==> src/rtl/sram_port_arbiter.sv <==
// Round-robin arbiter of NUM_CH DMA clients onto one single-port SRAM (IDLE/ACCESS/CAPTURE/DONE).
// Optional: define SRAM_ARB_PRIO0_EN to give channel 0 strict priority over the rotating channels.

module sram_port_arbiter_lane (
  input  logic [1:0] i_op,
  output logic       o_pend,
  output logic       o_wr
);
  // 01 = read, 11 = write; 00/10 are idle encodings.
  assign o_pend = i_op[0];
  assign o_wr   = i_op[1] & i_op[0];
endmodule

module sram_port_arbiter #(
  parameter int NUM_CH = 3,
  parameter int AW     = 8,
  parameter int DW     = 32
) (
  input  logic                       clk,
  input  logic                       reset_n,
  input  logic [2*NUM_CH-1:0]        req_op,
  input  logic [AW*NUM_CH-1:0]       req_addr,
  input  logic [DW*NUM_CH-1:0]       req_wdata,
  input  logic [(DW/8)*NUM_CH-1:0]   req_sel,
  output logic [NUM_CH-1:0]          ack,
  output logic [DW-1:0]              rdata,
  output logic                       busy,
  output logic [2:0]                 grant_id,
  output logic                       sram_en,
  output logic [DW/8-1:0]            sram_we,
  output logic [AW-1:0]              sram_addr,
  output logic [DW-1:0]              sram_di,
  input  logic [DW-1:0]              sram_do
);
  localparam int SW = DW / 8;

  typedef enum logic [1:0] {S_IDLE, S_ACCESS, S_CAPTURE, S_DONE} state_t;

  logic [NUM_CH-1:0]          w_pend, w_wr;
  logic [NUM_CH-1:0][AW-1:0]  w_addr;
  logic [NUM_CH-1:0][DW-1:0]  w_wdata;
  logic [NUM_CH-1:0][SW-1:0]  w_sel;
  logic [7:0]                 w_pend8;

  genvar c;
  generate
    for (c = 0; c < NUM_CH; c++) begin : g_lane
      sram_port_arbiter_lane u_lane (
        .i_op   (req_op[2*c +: 2]),
        .o_pend (w_pend[c]),
        .o_wr   (w_wr[c])
      );
      assign w_addr[c]  = req_addr[AW*c +: AW];
      assign w_wdata[c] = req_wdata[DW*c +: DW];
      assign w_sel[c]   = req_sel[SW*c +: SW];
    end
  endgenerate

  assign w_pend8 = 8'(w_pend);

  state_t            r_state, w_state_nx;
  logic [2:0]        r_last, w_last_nx;
  logic [2:0]        r_grant, w_grant_nx;
  logic              r_rd, w_rd_nx;
  logic              r_en, w_en_nx;
  logic [SW-1:0]     r_we, w_we_nx;
  logic [AW-1:0]     r_addr, w_addr_nx;
  logic [DW-1:0]     r_di, w_di_nx;
  logic [NUM_CH-1:0] r_ack, w_ack_nx;
  logic [DW-1:0]     r_rdata, w_rdata_nx;
  logic              r_busy, w_busy_nx;

  logic              w_found;
  logic [2:0]        w_win;
  logic [AW-1:0]     w_win_addr;
  logic [DW-1:0]     w_win_wdata;
  logic [SW-1:0]     w_win_sel;
  logic              w_win_wr;

  // Winner search starts one past the last grant and wraps modulo NUM_CH.
  always_comb begin
    w_found = 1'b0;
    w_win   = '0;
`ifdef SRAM_ARB_PRIO0_EN
    if (w_pend8[0]) begin
      w_found = 1'b1;
    end
`endif
    for (int k = 1; k <= NUM_CH; k++) begin
      int idx;
      idx = (int'(r_last) + k) % NUM_CH;
`ifdef SRAM_ARB_PRIO0_EN
      if (!w_found && idx != 0 && w_pend8[3'(idx)]) begin
`else
      if (!w_found && w_pend8[3'(idx)]) begin
`endif
        w_found = 1'b1;
        w_win   = 3'(idx);
      end
    end
  end

  always_comb begin
    w_win_addr  = '0;
    w_win_wdata = '0;
    w_win_sel   = '0;
    w_win_wr    = 1'b0;
    for (int i = 0; i < NUM_CH; i++) begin
      if (w_win == 3'(i)) begin
        w_win_addr  = w_addr[i];
        w_win_wdata = w_wdata[i];
        w_win_sel   = w_sel[i];
        w_win_wr    = w_wr[i];
      end
    end
  end

  always_comb begin
    w_state_nx = r_state;
    w_last_nx  = r_last;
    w_grant_nx = r_grant;
    w_rd_nx    = r_rd;
    w_en_nx    = r_en;
    w_we_nx    = r_we;
    w_addr_nx  = r_addr;
    w_di_nx    = r_di;
    w_ack_nx   = '0;
    w_rdata_nx = r_rdata;
    case (r_state)
      S_IDLE: begin
        if (w_found) begin
          w_state_nx = S_ACCESS;
          w_grant_nx = w_win;
`ifdef SRAM_ARB_PRIO0_EN
          if (w_win != 3'd0) w_last_nx = w_win;
`else
          w_last_nx  = w_win;
`endif
          w_rd_nx    = !w_win_wr;
          w_en_nx    = 1'b1;
          w_addr_nx  = w_win_addr;
          w_di_nx    = w_win_wdata;
          w_we_nx    = w_win_wr ? w_win_sel : '0;
        end
      end
      S_ACCESS: begin
        w_state_nx = S_CAPTURE;
        w_en_nx    = 1'b0;
        w_we_nx    = '0;
      end
      S_CAPTURE: begin
        w_state_nx = S_DONE;
        if (r_rd) w_rdata_nx = sram_do;
        for (int i = 0; i < NUM_CH; i++)
          if (r_grant == 3'(i)) w_ack_nx[i] = 1'b1;
      end
      default: w_state_nx = S_IDLE;
    endcase
    w_busy_nx = (w_state_nx != S_IDLE);
  end

  always_ff @(posedge clk or negedge reset_n) begin
    if (!reset_n) begin
      r_state <= S_IDLE;
      r_last  <= 3'(NUM_CH - 1);
      r_grant <= '0;
      r_rd    <= 1'b0;
      r_en    <= 1'b0;
      r_we    <= '0;
      r_addr  <= '0;
      r_di    <= '0;
      r_ack   <= '0;
      r_rdata <= '0;
      r_busy  <= 1'b0;
    end else begin
      r_state <= w_state_nx;
      r_last  <= w_last_nx;
      r_grant <= w_grant_nx;
      r_rd    <= w_rd_nx;
      r_en    <= w_en_nx;
      r_we    <= w_we_nx;
      r_addr  <= w_addr_nx;
      r_di    <= w_di_nx;
      r_ack   <= w_ack_nx;
      r_rdata <= w_rdata_nx;
      r_busy  <= w_busy_nx;
    end
  end

  assign ack       = r_ack;
  assign rdata     = r_rdata;
  assign busy      = r_busy;
  assign grant_id  = r_grant;
  assign sram_en   = r_en;
  assign sram_we   = r_we;
  assign sram_addr = r_addr;
  assign sram_di   = r_di;
endmodule
==> config.mk <==
export PLATFORM = ihp-sg13g2
export DESIGN_NAME = sram_port_arbiter
export DESIGN_NICKNAME = d
export VERILOG_FILES = /design/src/rtl/sram_port_arbiter.sv
export SDC_FILE = /design/constraint.sdc
export NUM_CORES = 1
export LEC_CHECK = 0
export BUFFER_PORTS_ARGS = -buffer_cell sg13g2_buf_2
export CAP_MARGIN = 40
export CORE_MARGIN = 17
export CORE_UTILIZATION = 46
export CTS_CLUSTER_DIAMETER = 30
export DETAILED_ROUTE_END_ITERATION = 8
export PLACE_DENSITY = 0.9
export REMOVE_ABC_BUFFERS = 1
export SETUP_SLACK_MARGIN = 0.15
export SLEW_MARGIN = 5
export SYNTH_ARGS = -nofsm -noshare
export SYNTH_HDL_FRONTEND = slang
export SYNTH_HIERARCHICAL = 1
export SYNTH_SLANG_ARGS = --single-unit
==> constraint.sdc <==
create_clock -name clk -period 1.1 [get_ports clk]
set_input_delay 0.11 -clock clk [delete_from_list [all_inputs] [get_ports clk]]
set_output_delay 0.11 -clock clk [all_outputs]
set_load 0.005 [all_outputs]
==> summary.md, run 1 <==
| Metric | Value |
|---|---|
| Final Hold Viols | `0` |
| VDD IR max | `18.6 mV` |
| Nets | `906` |
| Clock skew after layout | `0.00550 ns` |
| Port bufs | `254` |
| Root buf cell | `buf_4` |
| GRT overflow | `0` |
| Worst EP arrival | `1.37 ns` |
| CP Capture Type | `register` |
| Post-synthesis cell count | `376` |
| Reg area | `4270 sq um` |
| Slew headroom | `0.904` |
| Longest Clk Path Bufs | `2` |
| Origin of the worst min-delay path | `req_addr[8]` |
| Die W | `160 um` |
| Hold Crit Class | `input port to register` |
| Die span in y | `160 um` |
| Global-route wire length before repair | `35100 um` |
| Metal2 WL | `12400 um` |
| CTS Buf Count | `17` |
| Detailed Route WL | `24200 um` |
| Util after Layout | `0.761` |
| Antenna violations before repair | `0` |
| MaxCap Viol Count | `0` |
| Total Power | `0.0137 W` |
| Clk slew on worst S/H paths | `0.04 ns` |
| Placer Congestion | `0.624` |
| Seq/Total Area, Yosys | `0.579` |
| Starting Density | `0.484` |
| Critical R2R Launch | `r_last[0]` |
| Commonest non-fill, non-tap cells in the layout | `buf_2, dfrbpq_1, o21ai_1, a221oi_1, nand2_1` |
| Unrepaired setup endpoints after global routing | `yes` |
| Metal3 wire length | `10700 um` |
| Fillers | `546` |
| Fin crit period | `1.18 ns` |
| Top_reg_cell synth | `dfrbpq_1` |
| Tap cells | `0` |
| CTS HTree Levels | `4` |
| Slew @ Worst Pin | `0.241 ns` |
| Leakage power | `358 nW` |
| Violated checks | `max-fanout violations, negative setup slack` |
| DP HPWL | `17800 um` |
| # IOs | `256` |
| # clock sinks | `87` |
| Maximum clock frequency | `850 MHz` |
| Crit Path Max Fanout | `7` |
| Pre-CTS setup slack | `-0.120 ns` |
| Synth warn | `6` |
| #FFs+latches synth | `87` |
| CTS tree | `done` |
| Setup crit start | `r_last[0]` |
| Vias per cell | `5.98` |
| Status | `finished with violations` |
| Max-fanout violation count | `1` |
| Core Region | `15200 sq um` |
| Starting DRT DRC Count | `310` |
| WL Metal4 | `1150 um` |
| Pin count of the biggest net entering global routing | `17` |
| Vias in the first global route | `4471` |
| Worst setup margin | `-0.0762 ns` |
| Vias | `4431` |
| Area of the multi-input gates | `2800 sq um` |
| Final ANT Viol Nets | `0` |
| TritonRoute pass-1 iters | `4` |
| Final Max Slew Viols | `0` |
| Share of post-route cells with drive strength above 1 | `0.460` |
| Die Footprint | `25700 sq um` |
| Total global-route track usage | `0.123` |
| Mean post-synth cell area | `19.6 sq um` |
| Setup CP Type | `register to register` |
| Tcrit/Tclk final | `1.07` |
| DRC | `0` |
| Wire length per cell | `32.7 um` |
| Area Growth Syn to Fin | `57.4%` |
| Worst Path Required | `1.30 ns` |
| # diodes | `0` |
| Synthesized area | `7360 sq um` |
| Final setup vio count | `40` |
| FP Rows | `32` |
| Most common cell after layout, fill and taps aside | `buf_2` |
| Clock Latency Late Sink | `0.33 ns` |
| PwrDens | `1180 nW/um^2` |
| Setup crit start kind | `register` |
| Post-synthesis cell type count | `23` |
## what timing repair did
| item | CTS | global route |
|---|---|---|
| resized for setup | 16 | 34 |
| setup buffers | 8 | 1 |
| endpoints found under the setup margin | 70 | 69 |
| endpoints found under the hold margin | 34 | 0 |
| cloned | 0 | 0 |
| hold buffers | 33 | 0 |
| pin swaps | 9 | 13 |
## cell usage after synthesis, drive strengths merged, types with 2 or more instances
cell type	number	area [sq um]
a21oi	5	45.4
a221oi	46	668
and2	4	36.3
and3	2	25.4
buf	34	312
dfrbpq	87	4260
inv	7	38.1
mux2	34	617
nand2	42	305
nand2b	6	54.4
nand3	2	18.1
nor2	4	29.0
nor2b	46	417
nor3	5	45.4
o21ai	46	417
## critical path, cell delays in order (launching register included)
cell      delay [ns]
dfrbpq_2        0.20
and2_1          0.09
a221oi_1        0.24
buf_4           0.21
buf_8           0.09
a221oi_1        0.09
o21ai_1         0.11
## state kept, by name (all words and copies together) (netlist names)
name and count:
r_last 2, ack 3, r_rd 1, sram_addr 8
grant_id 1, r_state 2, busy 1, rdata 32
sram_di 32, sram_en 1, sram_we 4
## routing by layer
layer,part of all wire,track usage,vias up
Metal1,-,-,2152
Metal2,0.51,0.309,2076
Metal3,0.44,0.192,203
Metal4,0.047,0.00631,0
Metal5,0,0,-
## logic make-up (layout without fill, tap and decap cells)
logic type      after synthesis  in the layout  share of synthesized area
simple gates                113            113                      0.129
compound gates               99             99                      0.157
flops                        87             87                      0.579
buf+inv                      41            406                     0.0476
mux                          34             34                     0.0839
other cells                   1              1                   0.000987
xor+xnor                      1              1                    0.00197
## stage by stage
step	TNS, ns	hold WS [ns]	cell area (sq um)	std cells
after floorplan	-70.25	0.207	7040	342
after global placement	-0.364	0.272	10300	673
after detailed placement	-2.63	0.275	10300	673
after CTS	-0.438	0.00221	11400	740
after global routing	-4.39	0.00342	11600	741
final	-1.43	0.0226	11600	741
## worst paths after layout
check,cells past startpoint,end,slack [ns]
setup / recovery,6,sram_di[18],-0.08
hold / removal,3,sram_addr[0],0.02
min in group asynchronous,2,ack[1],0.40
max in group asynchronous,4,rdata[24],0.17
setup reg to reg,6,sram_di[18],-0.08
hold reg to reg,2,sram_addr[2],0.28
## final cells by class
cell class,count,area share
repair buffers,373,0.348
clock buffers,17,0.0338
flip-flops and latches,87,0.368
tie cells,1,0.000627
inverters,7,0.00329
clock inverters,9,0.00423
multi-input cells,247,0.242
## report_power, final
| part | internal [W] | switching [W] |
|---|---|---|
| logic | 0.00271 | 0.00219 |
| registers | 0.00632 | 0.000529 |
| clock network | 0.00112 | 0.000842 |
Power figures use the tool's default switching activity.
==> run 2, diff against run 1 <==
--- a/config.mk
+++ b/config.mk
@@ -8,10 +8,11 @@
 export BUFFER_PORTS_ARGS = -buffer_cell sg13g2_buf_2
 export CAP_MARGIN = 40
 export CORE_MARGIN = 17
-export CORE_UTILIZATION = 46
+export CORE_UTILIZATION = 41
+export CTS_BUF_LIST = sg13g2_buf_4 sg13g2_buf_8 sg13g2_buf_16
 export CTS_CLUSTER_DIAMETER = 30
 export DETAILED_ROUTE_END_ITERATION = 8
-export PLACE_DENSITY = 0.9
+export PLACE_DENSITY = 0.86
 export REMOVE_ABC_BUFFERS = 1
 export SETUP_SLACK_MARGIN = 0.15
 export SLEW_MARGIN = 5
==> constraint.sdc (replaced) <==
create_clock -name clk -period 0.9 [get_ports clk]
set_input_delay 0.09 -clock clk [delete_from_list [all_inputs] [get_ports clk]]
set_output_delay 0.09 -clock clk [all_outputs]
set_load 0.005 [all_outputs]
==> run 2 against run 1 <==
The run still ends with max-fanout violations, negative setup slack unresolved. Non-clock buffer count rose by 234. Global-route usage rose by 2.7 points. Register-to-register slack got worse by 0.36 ns. Clock skew rose by 0.0015 ns. Total power rose by 64%. Die area rose by 9.5%. Critical path type unchanged. Largest power group is now combinational logic.
==> summary.md, run 2 (synthesis gave the netlist of run 1 again) <==
| Metric | Value |
|---|---|
| Die Footprint | `28200 sq um (+9.5%)` |
| # IOs | `256 (unchanged)` |
| # clock sinks | `87 (unchanged)` |
| Setup crit start kind | `register` |
| Most common cell after layout, fill and taps aside | `buf_2` |
| VDD IR max | `23.1 mV (+24%)` |
| Antenna violations before repair | `0 (unchanged)` |
| Critical R2R Launch | `r_last[0]` |
| Worst EP arrival | `1.65 ns (+0.28 ns)` |
| Nets | `1140 (+26%)` |
| Tap cells | `0 (unchanged)` |
| DRC | `0 (unchanged)` |
| Total global-route track usage | `0.150 (+0.0269)` |
| Longest Clk Path Bufs | `2 (unchanged)` |
| MaxCap Viol Count | `0 (unchanged)` |
| Root buf cell | `buf_4` |
| Clk slew on worst S/H paths | `0.04 ns (about the same)` |
| DP HPWL | `17900 um (+0.15%)` |
| Worst Hold Endpoint | `sram_di[6]` |
| Max-fanout violation count | `1 (unchanged)` |
| Fillers | `329 (-40%)` |
| Area Growth Syn to Fin | `117%` |
| Die span in y | `168 um (+4.7%)` |
| Starting DRT DRC Count | `777 (+150%)` |
| Leakage power | `325 nW (-9.3%)` |
| Commonest non-fill, non-tap cells in the layout | `buf_2, dlygate4sd3_1, buf_1` |
| Final Max Slew Viols | `0 (unchanged)` |
| Vias per cell | `6.44 (+7.7%)` |
| Worst setup margin | `-0.433 ns (-0.357 ns)` |
| Maximum clock frequency | `750 MHz (-12%)` |
| Metal2 WL | `18300 um (+48%)` |
| Tcrit/Tclk final | `1.48 (+0.412)` |
| CP Capture Type | `register` |
| Final ANT Viol Nets | `0 (unchanged)` |
| Hold Crit Class | `input port to register` |
| WL Metal4 | `5860 um (+410%)` |
| # diodes | `0 (unchanged)` |
| Fin crit period | `1.33 ns (+0.157 ns)` |
| Share of post-route cells with drive strength above 1 | `0.434 (-0.0263)` |
| Detailed Route WL | `38500 um (+59%)` |
| Final Hold Viols | `0 (unchanged)` |
| Wire length per cell | `39.5 um (+21%)` |
| Vias | `6281 (+42%)` |
| Minimum hold slack | `0.00394 ns (-0.0187 ns)` |
| Clock Latency Late Sink | `0.46 ns (+0.13 ns)` |
| Port bufs | `254 (unchanged)` |
| CTS Buf Count | `17 (unchanged)` |
| Area of the multi-input gates | `2840 sq um (+1.6%)` |
| Crit Path Max Fanout | `6 (-1)` |
| Final setup vio count | `80 (+100%)` |
| Hold path cells | `4 (+1)` |
| Clock skew after layout | `0.00704 ns (+0.00154 ns)` |
| Global-route wire length before repair | `46000 um (+31%)` |
| Status | `finished with violations` |
| Worst Reg2Reg Path Length in Cells | `8 (+2)` |
| Core Region | `17100 sq um (+13%)` |
| Metal3 wire length | `14300 um (+34%)` |
| Final Non-Filler Cells | `975 (+32%)` |
| Slew headroom | `0.870 (-0.0336)` |
| Worst Path Required | `1.22 ns (-0.08 ns)` |
| Reg area | `4360 sq um (+2.3%)` |
| Vias in the first global route | `5540 (+24%)` |
| Setup CP Type | `register to register` |
| GRT overflow | `0 (unchanged)` |
| FP Rows | `34 (+6.3%)` |
| Slew @ Worst Pin | `0.326 ns (+0.0844 ns)` |
| CTS tree | `done` |
| Placer Congestion | `0.632 (+1.3%)` |
| Pin count of the biggest net entering global routing | `17 (unchanged)` |
| RR Endpoint | `sram_addr[6]` |
| Starting Density | `0.429 (-0.0546)` |
| Die W | `168 um (+4.7%)` |
| TritonRoute pass-1 iters | `5 (+1)` |
| Dpl cells | `685 (+1.8%)` |
| FF-to-FF setup slack | `-0.43 ns (-0.36 ns)` |
| PwrDens | `1410 nW/um^2 (+19%)` |
| Unrepaired setup endpoints after global routing | `yes` |
| Origin of the worst min-delay path | `req_wdata[6]` |
| Violated checks | `max-fanout violations, negative setup slack` |
| CTS HTree Levels | `4 (unchanged)` |
[run 2: cell count changes in the layout (fill, tap and decap cells not counted), moves of 2 or more]
cell | before | now
buf_8 | 41 | 65
nor3_2 | 0 | 2
nor3_1 | 5 | 3
dfrbpq_1 | 85 | 32
buf_16 | 2 | 27
nor2b_1 | 29 | 25
dfrbpq_2 | 2 | 55
buf_2 | 270 | 238
nor2b_2 | 17 | 21
buf_1 | 36 | 119
dlygate4sd3_1 | 33 | 166
inv_1 | 16 | 14
[run 2: through the flow]
step / total power [W] / setup WS, ns / setup TNS, ns / area, sq um / util
2_1_floorplan: 0.0105 / -1.44 / -86.25 / 7040 / -
3_3_place_gp: 0.0136 / -0.220 / -8.69 / 10400 / 0.608
3_5_place_dp: 0.0138 / -0.274 / -11.38 / 10400 / 0.608
4_1_cts: 0.0193 / -0.238 / -9.37 / 14600 / 0.848
5_1_grt: 0.0231 / -0.459 / -20.09 / 15900 / 0.929
6_report: 0.0225 / -0.433 / -15.93 / 15900 / 0.929
[run 2: final cells by class]
cell class                 instances  share of cell area
timing repair buffer             607               0.495
inverter                           7             0.00285
sequential                        87               0.274
multi-input combinational        247               0.178
clock inverter                     9             0.00308
tie                                1            0.000456
clock buffer                      17              0.0465
[run 2: worst max-delay path by stage]
stage / from / endpoint / slack (ns) / cells after the start
global route: r_last[0] / sram_di[5] / -0.46 / 8
floorplan: r_last[0] / sram_we[0] / -1.44 / 5
finish: r_last[0] / sram_addr[6] / -0.43 / 8
detailed placement: r_last[0] / sram_di[0] / -0.27 / 7
global placement: req_op[0] / sram_addr[4] / -0.22 / 8
CTS: r_last[0] / sram_di[26] / -0.24 / 7
[run 2: critical path, stage by stage, from the launching register on]
cell and delay, ns:
dfrbpq_2 0.20, and2_1 0.10, a221oi_1 0.22, buf_4 0.20, buf_8 0.10, buf_1 0.08, nor2b_1 0.05, a221oi_1 0.14
o21ai_1 0.12
[run 2: repair_timing]
item | in CTS | in global routing
gates resized for setup | 61 | 113
endpoints found under the setup margin | 167 | 167
setup buffers | 59 | 39
pin swaps | 9 | 21
hold buffers | 155 | 11
endpoints found under the hold margin | 82 | 10
[run 2: power by group]
part | switching, W | internal (W) | total, W
clock network | 0.00130 | 0.00274 | 0.00405
registers | 0.000923 | 0.00793 | 0.00885
logic | 0.00392 | 0.00568 | 0.00961
total | 0.00615 | 0.0164 | 0.0225
[run 2: layer usage]
metal / global-route usage / vias up / share of wire
Metal2: 0.399 / 3013 / 0.47
Metal5: 0 / - / 0.0011
Metal4: 0.0317 / 8 / 0.15
Metal3: 0.199 / 650 / 0.37
Metal1: - / 2610 / -
==> run 3, diff against run 2 <==
--- a/config.mk
+++ b/config.mk
@@ -12,6 +12,7 @@
 export CTS_BUF_LIST = sg13g2_buf_4 sg13g2_buf_8 sg13g2_buf_16
 export CTS_CLUSTER_DIAMETER = 30
 export DETAILED_ROUTE_END_ITERATION = 8
+export HOLD_SLACK_MARGIN = 0.12
 export PLACE_DENSITY = 0.86
 export REMOVE_ABC_BUFFERS = 1
 export SETUP_SLACK_MARGIN = 0.15
==> run 3 against run 2 <==
The flow still finishes with violations (max-fanout violations, negative setup slack). Combinational power decreased by 2.7%. Utilization decreased by 0.54 points. Global-route usage about the same. First-iteration DRC count decreased by 8.0%. Die area unchanged. Final cell count increased by 0.82%. Sequential cell count unchanged. Register-to-register slack improved by 0.03 ns. Largest power group unchanged.
==> summary.md, run 3 (synthesis gave the netlist of run 1 again) <==
| Metric | Value |
|---|---|
| CP Capture Type | `register` |
| Vias per cell | `6.46 (+0.29%)` |
| Total global-route track usage | `0.151 (+0.000280)` |
| Wire length per cell | `39.5 um (+0.18%)` |
| Fin crit period | `1.30 ns (-0.0325 ns)` |
| Die W | `168 um (unchanged)` |
| TritonRoute pass-1 iters | `5 (unchanged)` |
| Tap cells | `0 (unchanged)` |
| Die Footprint | `28200 sq um (unchanged)` |
| Area Growth Syn to Fin | `115%` |
| Leakage power | `315 nW (-2.9%)` |
| Pre-CTS setup slack | `-0.274 ns (unchanged)` |
| Pin count of the biggest net entering global routing | `17 (unchanged)` |
| Root buf cell | `buf_4` |
| Final Hold Viols | `0 (unchanged)` |
| # clock sinks | `87 (unchanged)` |
| Share of post-route cells with drive strength above 1 | `0.425 (-0.00862)` |
| Clk slew on worst S/H paths | `0.04 ns (about the same)` |
| Unrepaired setup endpoints after global routing | `yes` |
| Critical path's slowest cell | `dfrbpq_2` |
| DP HPWL | `17900 um (unchanged)` |
| Cells along the critical path | `and2_1 > a221oi_1 > buf_2 > buf_2 > buf_2 > nand2b_1 > a21o_2 > o21ai_1` |
| DRC | `0 (unchanged)` |
| Port bufs | `254 (unchanged)` |
| Maximum clock frequency | `769 MHz (+2.5%)` |
| FF-to-FF setup slack | `-0.40 ns (+0.03 ns)` |
| Origin of the worst min-delay path | `req_op[4]` |
| Antenna violations before repair | `0 (unchanged)` |
| Global-route wire length before repair | `46200 um (+0.37%)` |
| Commonest non-fill, non-tap cells in the layout | `buf_2, dlygate4sd3_1, buf_1` |
| Crit Path Max Fanout | `4 (-2)` |
| Placer Congestion | `0.632 (unchanged)` |
| Most common cell after layout, fill and taps aside | `buf_2` |
| Longest Clk Path Bufs | `2 (unchanged)` |
| Worst Path Required | `1.21 ns (about the same)` |
| Violated checks | `max-fanout violations, negative setup slack` |
| Setup TNS | `-15.98 ns (-0.0531 ns)` |
| Slew headroom | `0.870 (about the same)` |
| Worst Reg2Reg Path Length in Cells | `8 (unchanged)` |
| # diodes | `0 (unchanged)` |
| Clock skew after layout | `0.00426 ns (-0.00277 ns)` |
| VDD IR max | `31.9 mV (+38%)` |
| Worst stage delay on the critical path | `0.21 ns (about the same)` |
| Final Max Slew Viols | `0 (unchanged)` |
| Worst EP arrival | `1.61 ns (-0.04 ns)` |
| Final Non-Filler Cells | `983 (+0.82%)` |
| Dpl cells | `685 (unchanged)` |
| # IOs | `256 (unchanged)` |
| Tcrit/Tclk final | `1.45 (-0.0361)` |
| Starting Density | `0.429 (unchanged)` |
| Vias in the first global route | `5537 (-0.054%)` |
| Core Region | `17100 sq um (unchanged)` |
| Final ANT Viol Nets | `0 (unchanged)` |
| Starting DRT DRC Count | `715 (-8.0%)` |
| Hold path cells | `5 (+1)` |
| Max-fanout violation count | `1 (unchanged)` |
| Setup CP Type | `register to register` |
| Worst Hold Endpoint | `busy` |
| Final setup vio count | `81 (+1.3%)` |
| Detailed Route WL | `38900 um (+1.0%)` |
| Setup crit start kind | `register` |
| Worst setup margin | `-0.401 ns (+0.0325 ns)` |
| Hold Crit Class | `input port to register` |
| Clock Latency Late Sink | `0.46 ns (about the same)` |
| Nets | `1148 (+0.70%)` |
| CTS Buf Count | `17 (unchanged)` |
| Vias | `6351 (+1.1%)` |
| GRT overflow | `0 (unchanged)` |
| Critical R2R Launch | `r_last[0]` |
| Die span in y | `168 um (unchanged)` |
| PwrDens | `1400 nW/um^2 (-0.67%)` |
| FP Rows | `34 (unchanged)` |
| Slew @ Worst Pin | `0.325 ns (-0.000164 ns)` |
| CTS HTree Levels | `4 (unchanged)` |
| Status | `finished with violations` |
| MaxCap Viol Count | `0 (unchanged)` |
| Most used cell, CP | `buf_2` |
| RR Endpoint | `sram_we[3]` |
| CTS tree | `done` |
==> run 3: final cells by class <==
cell class              instances  area, sq um
clock buffers                  17          740
inverters                       7         41.7
tie cells                       1         7.26
flip-flops and latches         87         4360
multi-input cells             247         2830
clock inverters                 9         49.0
fillers                       386         1310
repair buffers                615         7810
==> run 3: per-stage QoR <==
| stage | util | hold slack (ns) | total power (W) | instance area, sq um |
|---|---|---|---|---|
| 6_report | 0.923 | 0.0688 | 0.0222 | 15800 |
| 4_1_cts | 0.848 | -0.0827 | 0.0193 | 14600 |
| 2_1_floorplan | - | 0.187 | 0.0105 | 7040 |
| 3_5_place_dp | 0.608 | 0.275 | 0.0138 | 10400 |
| 5_1_grt | 0.923 | 0.0512 | 0.0229 | 15800 |
| 3_3_place_gp | 0.608 | 0.270 | 0.0136 | 10400 |
==> run 3: worst max-delay path by stage <==
stage,startpoint,endpoint,slack (ns)
final,r_last[0],sram_we[3],-0.40
after global placement,req_op[0],sram_addr[4],-0.22
after floorplan,r_last[0],sram_we[0],-1.44
after CTS,r_last[0],sram_di[26],-0.24
after global routing,r_last[0],sram_di[24],-0.45
after detailed placement,r_last[0],sram_di[0],-0.27
==> run 3: worst max-delay path: cells and delay by family, from the launching register on <==
kind | cells | cell delay (ns)
AO/OA/AOI/OAI | 3 | 0.43
buffers and inverters | 3 | 0.29
AND/OR/NAND/NOR | 2 | 0.23
flip-flops | 1 | 0.21
==> run 3: layer usage <==
metal	vias to the layer above	routed length, um	GRT usage
Metal4	12	6250	0.0319
Metal3	707	14200	0.203
Metal1	2633	-	-
Metal5	-	51	0
Metal2	2999	18400	0.395
==> run 3: repair_timing <==
action / CTS / global route
setup endpoints to repair: 167 / 168
resized for setup: 61 / 101
hold buffers: 155 / 15
setup buffers: 59 / 43
pin swaps: 9 / 23
hold endpoints to repair: 116 / 16
==> run 3: power breakdown <==
| group | switching [W] | internal (W) | total, W |
|---|---|---|---|
| sequential | 0.000889 | 0.00792 | 0.00881 |
| clock | 0.00132 | 0.00274 | 0.00406 |
| combinational | 0.00390 | 0.00544 | 0.00935 |
